## config.mk

```make
export PLATFORM = ihp-sg13g2
export DESIGN_NAME = clk_ratio_meter
export DESIGN_NICKNAME = d
export VERILOG_FILES = /design/src/rtl/clk_ratio_meter.sv
export SDC_FILE = /design/constraint.sdc
export NUM_CORES = 1
export LEC_CHECK = 0
export ABC_CLOCK_PERIOD_IN_PS = 1880
export BUFFER_PORTS_ARGS = -buffer_cell sg13g2_buf_2
export CORE_MARGIN = 20
export CORE_UTILIZATION = 63
export CTS_BUF_LIST = sg13g2_buf_4
export DETAILED_ROUTE_END_ITERATION = 8
export GPL_ROUTABILITY_DRIVEN = 0
export PLACE_DENSITY = 0.89
export SYNTH_ARGS = -nofsm -noshare
export SYNTH_HDL_FRONTEND = slang
export SYNTH_SLANG_ARGS = --single-unit
```

## constraint.sdc

```tcl
create_clock -name clk -period 1.88 [get_ports clk]
set_clock_uncertainty 0.15 [all_clocks]
set_input_delay 0.094 -clock clk [delete_from_list [all_inputs] [get_ports clk]]
set_output_delay 0.094 -clock clk [all_outputs]
set_load 0.02 [all_outputs]
```

## src/rtl/clk_ratio_meter.sv

```systemverilog
// clk_ratio_meter: measures the period of a slow square wave in clk cycles,
// classifies its divide ratio, tracks lock and flags loss of signal.
module clk_ratio_meter #(
    parameter int CNT_W      = 8,
    parameter int MAX_PERIOD = 255,
    parameter int LOCK_N     = 3
) (
    input  logic             clk,
    input  logic             rst,
    input  logic             en,
    input  logic             sig_in,
    output logic [CNT_W-1:0] period,
    output logic [2:0]       ratio,
    output logic             meas_valid,
    output logic             locked,
    output logic             timeout
);

    localparam int MW = $clog2(LOCK_N + 1);
    localparam logic [CNT_W-1:0] CNT_MAX   = CNT_W'(MAX_PERIOD);
    localparam logic [CNT_W-1:0] CNT_ONE   = CNT_W'(1);
    localparam logic [MW-1:0]    MATCH_MAX = MW'(LOCK_N);
    localparam logic [MW-1:0]    MATCH_ONE = MW'(1);

    typedef enum logic {
        S_IDLE    = 1'b0,
        S_MEASURE = 1'b1
    } state_t;

    state_t           r_state;
    state_t           w_state_nxt;

    logic             r_s1;
    logic             r_s2;
    logic             r_s3;
    logic             w_rise;

    logic [CNT_W-1:0] r_cnt;
    logic [CNT_W-1:0] r_period;
    logic [2:0]       r_ratio;
    logic             r_meas_valid;
    logic             r_timeout;
    logic             r_locked;
    logic             r_have_prev;
    logic [MW-1:0]    r_match;

    logic             w_cnt_at_max;
    logic             w_same;
    logic             w_start;
    logic             w_meas;
    logic             w_tmo;
    logic             w_abort;
    logic             w_cnt_inc;

    function automatic logic [2:0] f_code(input logic [CNT_W-1:0] v);
        logic [31:0] w_v;
        logic [2:0]  w_c;
        w_v = 32'(v);
        case (w_v)
            32'd2:   w_c = 3'd1;
            32'd4:   w_c = 3'd2;
            32'd8:   w_c = 3'd3;
            32'd16:  w_c = 3'd4;
            default: w_c = 3'd0;
        endcase
        return w_c;
    endfunction

    // Two flops resync the async input; the third gives the edge history.
    always_ff @(posedge clk or negedge rst) begin
        if (!rst) begin
            r_s1 <= 1'b0;
            r_s2 <= 1'b0;
            r_s3 <= 1'b0;
        end else begin
            r_s1 <= sig_in;
            r_s2 <= r_s1;
            r_s3 <= r_s2;
        end
    end

    assign w_rise       = r_s2 & ~r_s3;
    assign w_cnt_at_max = (r_cnt == CNT_MAX);
    assign w_same       = (r_cnt == r_period);

    always_ff @(posedge clk or negedge rst) begin
        if (!rst) begin
            r_state <= S_IDLE;
        end else begin
            r_state <= w_state_nxt;
        end
    end

    always_comb begin
        w_state_nxt = r_state;
        unique case (r_state)
            S_IDLE: begin
                if (en && w_rise) begin
                    w_state_nxt = S_MEASURE;
                end
            end
            S_MEASURE: begin
                if (!en || (!w_rise && w_cnt_at_max)) begin
                    w_state_nxt = S_IDLE;
                end
            end
        endcase
    end

    // A rise at the last legal count still measures; timeout needs no rise.
    always_comb begin
        w_start   = 1'b0;
        w_meas    = 1'b0;
        w_tmo     = 1'b0;
        w_abort   = 1'b0;
        w_cnt_inc = 1'b0;
        unique case (r_state)
            S_IDLE: begin
                w_start = en & w_rise;
            end
            S_MEASURE: begin
                if (!en) begin
                    w_abort = 1'b1;
                end else if (w_rise) begin
                    w_meas = 1'b1;
                end else if (w_cnt_at_max) begin
                    w_tmo = 1'b1;
                end else begin
                    w_cnt_inc = 1'b1;
                end
            end
        endcase
    end

    always_ff @(posedge clk or negedge rst) begin
        if (!rst) begin
            r_cnt        <= '0;
            r_period     <= '0;
            r_ratio      <= 3'd0;
            r_meas_valid <= 1'b0;
            r_timeout    <= 1'b0;
        end else begin
            r_meas_valid <= w_meas;
            r_timeout    <= w_tmo;
            if (w_start || w_meas) begin
                r_cnt <= CNT_ONE;
            end else if (w_cnt_inc) begin
                r_cnt <= r_cnt + CNT_ONE;
            end else begin
                r_cnt <= '0;
            end
            if (w_meas) begin
                r_period <= r_cnt;
                r_ratio  <= f_code(r_cnt);
            end
        end
    end

    // First measurement after idle only seeds the reference period.
    always_ff @(posedge clk or negedge rst) begin
        if (!rst) begin
            r_have_prev <= 1'b0;
            r_match     <= '0;
            r_locked    <= 1'b0;
        end else if (w_abort || w_tmo) begin
            r_have_prev <= 1'b0;
            r_match     <= '0;
            r_locked    <= 1'b0;
        end else if (w_meas) begin
            r_have_prev <= 1'b1;
            if (r_have_prev) begin
                if (w_same) begin
                    if (r_match != MATCH_MAX) begin
                        r_match <= r_match + MATCH_ONE;
                    end
                    if (r_match >= MATCH_MAX - MATCH_ONE) begin
                        r_locked <= 1'b1;
                    end
                end else begin
                    r_match  <= '0;
                    r_locked <= 1'b0;
                end
            end
        end
    end

    assign period     = r_period;
    assign ratio      = r_ratio;
    assign meas_valid = r_meas_valid;
    assign locked     = r_locked;
    assign timeout    = r_timeout;

endmodule

```

==> flow_metrics.env <==
export IMPL_holdWs_ps=49.5
export IMPL_drv_cap=0
export IMPL_final_fill_count=149
export IMPL_p_int_uw=1060
export IMPL_pwr_share_comb_pct=4.5
export IMPL_r2r_start="r_cnt[3]$_DFF_PN0_"
export IMPL_core_area_um2=3540
export IMPL_fin_nets=153
export IMPL_fin_crit_ps=1410
export IMPL_hpwl_um=2680
export IMPL_peakVddDrop_mv=3.98
export IMPL_synth_comb_area_leader="simple AND/OR/NAND/NOR gates"
export IMPL_syn_instance_count=120
export IMPL_r2r_end="locked$_DFFE_PN0P_"
export IMPL_min_path_type="reg2reg"
export IMPL_ys_types=23
export IMPL_cts_hold_buf=3
export IMPL_path_depth=4
export IMPL_synth_compound_area_share_pct=4.48
export IMPL_overflow=0
export IMPL_wl_metal2_um=2060
export IMPL_period_share_pct=75.0
export IMPL_seq_power_share_pct=69.5
export IMPL_relSlewSlack_pct=88.5
export IMPL_muxShareOfSynthArea_pct=5.95
export IMPL_grt_pass1_wl_um=5770
export IMPL_finalWirelength_um=3640
export IMPL_worst_slew_pin_slew_ps=288
export IMPL_drive_gt1_share_pct=18.7
export IMPL_initial_core_util_pct=69.8
export IMPL_ff2ff_setup_slack_ps=470
export IMPL_power_density_nw_per_um2=460
export IMPL_critical_path_top_delay_family="simple AND/OR/NAND/NOR gates"
export IMPL_cp_endpoint="locked$_DFFE_PN0P_"
export IMPL_finalHoldViolCount=0
export IMPL_slowest_delay_ps=280
export IMPL_fp_dieW_um=103
export IMPL_p_leak_uw=0.0676
export IMPL_clkPwrFrac_pct=25.9
export IMPL_startpoint="r_cnt[3]$_DFF_PN0_"
export IMPL_grt_pass1_vias=924
export IMPL_slowest_stage="nand4_1"
export IMPL_synthSimpleGateAreaFrac_pct=15.9
export IMPL_rsz0062_at_grt="false"
export IMPL_post_cts_resized=0
export IMPL_clock_latency_ps=210
export IMPL_cts_sinks=29
export IMPL_ys_ff_latch=29
export IMPL_post_drt_wl_per_cell_um=24.2
export IMPL_crit_chain="and4_2 > nand4_1 > o21ai_1 > nor3_1"
export IMPL_switching_share_pct=15.1
export IMPL_r2r_cells=4
export IMPL_yosysSeqAreaShare_pct=57.5
export IMPL_tap_cells=0
export IMPL_clock_fmax_mhz=709
export IMPL_crit_arrival_ps=1340
export IMPL_cp_required_ps=1810
export IMPL_wl_metal4_um=28
export IMPL_regArea_um2=1420
export IMPL_drc=0
export IMPL_synth_xor_area_share_pct=9.99
export IMPL_syn_num_nets=124
export IMPL_finalSetupTns_ps=0
export IMPL_end_kind="flip-flop"
export IMPL_io_pins=18
export IMPL_yosysWarnings=1
export IMPL_drtPass1Iterations=4
export IMPL_antenna_left=0
export IMPL_drv_fanout=0
export IMPL_setup_viol=0
export IMPL_synthFlopType="dfrbpq_1"
export IMPL_cts_buffer_depth=2
export IMPL_path_class="reg2reg"
export IMPL_critPathBufInv=0
export IMPL_drt_first_iter_violations=47
export IMPL_finalMaxSlewViolations=0
export IMPL_syn_mean_instance_area_um2=20.6
export IMPL_wl_metal3_um=1550
export IMPL_htree_levels=3
export IMPL_clkTransAtPathRegs_ps=40
export IMPL_tritoncts="built"
export IMPL_switchingPower_uw=189
export IMPL_cts_setup_buffers=0
export IMPL_cts_buffers=9
export IMPL_worstSetupStartpointType="flip-flop"
export IMPL_antenna_found_initial=0
export IMPL_die_area_um2=10500
export IMPL_crit_fanout=7
export IMPL_grt_max_degree=9
export IMPL_synth_cell_area_um2=2470
export IMPL_dr_total_vias=905
export IMPL_io_buffers=17
export IMPL_grt_util_all_layers_pct=5.07
export IMPL_area_growth_pct=10.2
export IMPL_antenna_cells=0
export IMPL_status="complete, no violations"
export IMPL_rows=15
export IMPL_via_per_inst=6.03
export IMPL_multiInputGateArea_um2=898
export IMPL_die_h_um=103
export IMPL_cts_root_buf="buf_4"
==> cells in the final DEF, fill, tap and decap left out <==
master | netlist | routed
xor2_1 | 15 | 15
dfrbpq_1 | 29 | 29
inv_1 | 3 | 6
nor2_1 | 9 | 9
buf_4 | 0 | 9
and3_1 | 1 | 1
mux2_2 | 1 | 1
a21oi_1 | 5 | 5
dlygate4sd3_1 | 0 | 3
mux2_1 | 7 | 7
buf_1 | 1 | 5
nor2b_1 | 1 | 1
and4_2 | 1 | 1
o21ai_1 | 6 | 6
buf_2 | 1 | 17
nand2_1 | 7 | 7
nor3_1 | 2 | 2
nand2b_1 | 8 | 8
nor4_1 | 4 | 4
and2_1 | 3 | 3
xnor2_1 | 2 | 2
nand3_1 | 5 | 5
nand4_1 | 3 | 3
a22oi_1 | 1 | 1
==> worst min path at each step <==
stage	start	end	slack (ps)	depth (start not counted)
finish	r_s1$_DFF_PN0_	r_s2$_DFF_PN0_	50	0
detailed placement	r_s1$_DFF_PN0_	r_s2$_DFF_PN0_	40	0
global placement	sig_in	r_s1$_DFF_PN0_	30	1
floorplan	sig_in	r_s1$_DFF_PN0_	-20	0
CTS	r_s1$_DFF_PN0_	r_s2$_DFF_PN0_	50	0
global route	r_s1$_DFF_PN0_	r_s2$_DFF_PN0_	60	0
==> layer usage <==
layer	part of all wire [%]	GRT usage [%]	vias up
Metal2	57	13.7	409
Metal1	-	-	486
Metal5	0	0	-
Metal3	43	7.39	10
Metal4	0.77	0	0
==> power groups by stage <==
| stage | registers, µW | clock network [µW] | logic (µW) |
|---|---|---|---|
| 6_report | 870 | 324 | 56.7 |
| 5_1_grt | 871 | 354 | 63.0 |
| 3_3_place_gp | 877 | 0 | 51.2 |
| 4_1_cts | 870 | 329 | 57.5 |
| 3_5_place_dp | 879 | 0 | 53.1 |
| 2_1_floorplan | 879 | 0 | 29.4 |
==> registers in the layout (all words and copies together) (netlist names) <==
name	count
r_state	1
r_s2	1
ratio	3
period	8
r_s3	1
r_s1	1
locked	1
timeout	1
r_match	2
r_have_prev	1
meas_valid	1
r_cnt	8
==> synthesized netlist by cell type, types with 4 or more instances <==
master / instances / share of area, %
a21oi_1: 5 / 1.8
buf_8: 5 / 4.8
dfrbpq_1: 29 / 58
mux2_1: 7 / 5.1
nand2_1: 7 / 2.1
nand2b_1: 8 / 2.9
nand3_1: 5 / 1.8
nor2_1: 9 / 2.6
nor4_1: 4 / 1.8
o21ai_1: 6 / 2.2
xor2_1: 15 / 8.8
==> layout make-up <==
type                            count  area share [%]
Clock buffer                        9            4.80
Inverter                            3           0.600
Multi-Input combinational cell     81            33.0
Sequential cell                    29            52.2
Timing Repair Buffer               25            8.80
Clock inverter                      3           0.600
==> cell families (layout without fill, tap and decap cells) <==
logic type	after synthesis	after routing
AOI/OAI and AO/OA	12	12
xor gates and xnor gates	17	17
buffers and inverters	10	40
DFF	29	29
muxes	8	8
and+or+nand+nor	44	44
==> worst register-to-register path: cells and delay by family, from the launching register on <==
| kind | cells | stage delay [ps] |
|---|---|---|
| flip-flops | 1 | 270 |
| AO/OA/AOI/OAI | 1 | 230 |
| AND/OR/NAND/NOR | 3 | 630 |
==> per-stage QoR <==
| step | instances | setup WS (ps) | total power (µW) | instance area (µm²) | utilization (%) |
|---|---|---|---|---|---|
| 2_1_floorplan | 120 | 686 | 909 | 2470 | - |
| 3_3_place_gp | 135 | 534 | 928 | 2530 | 71.4 |
| 3_5_place_dp | 135 | 482 | 932 | 2530 | 71.4 |
| 4_1_cts | 150 | 470 | 1260 | 2720 | 76.9 |
| 5_1_grt | 150 | 352 | 1290 | 2720 | 76.9 |
| 6_report | 150 | 470 | 1250 | 2720 | 76.9 |
No activity file was read; power rests on OpenSTA's default activity.
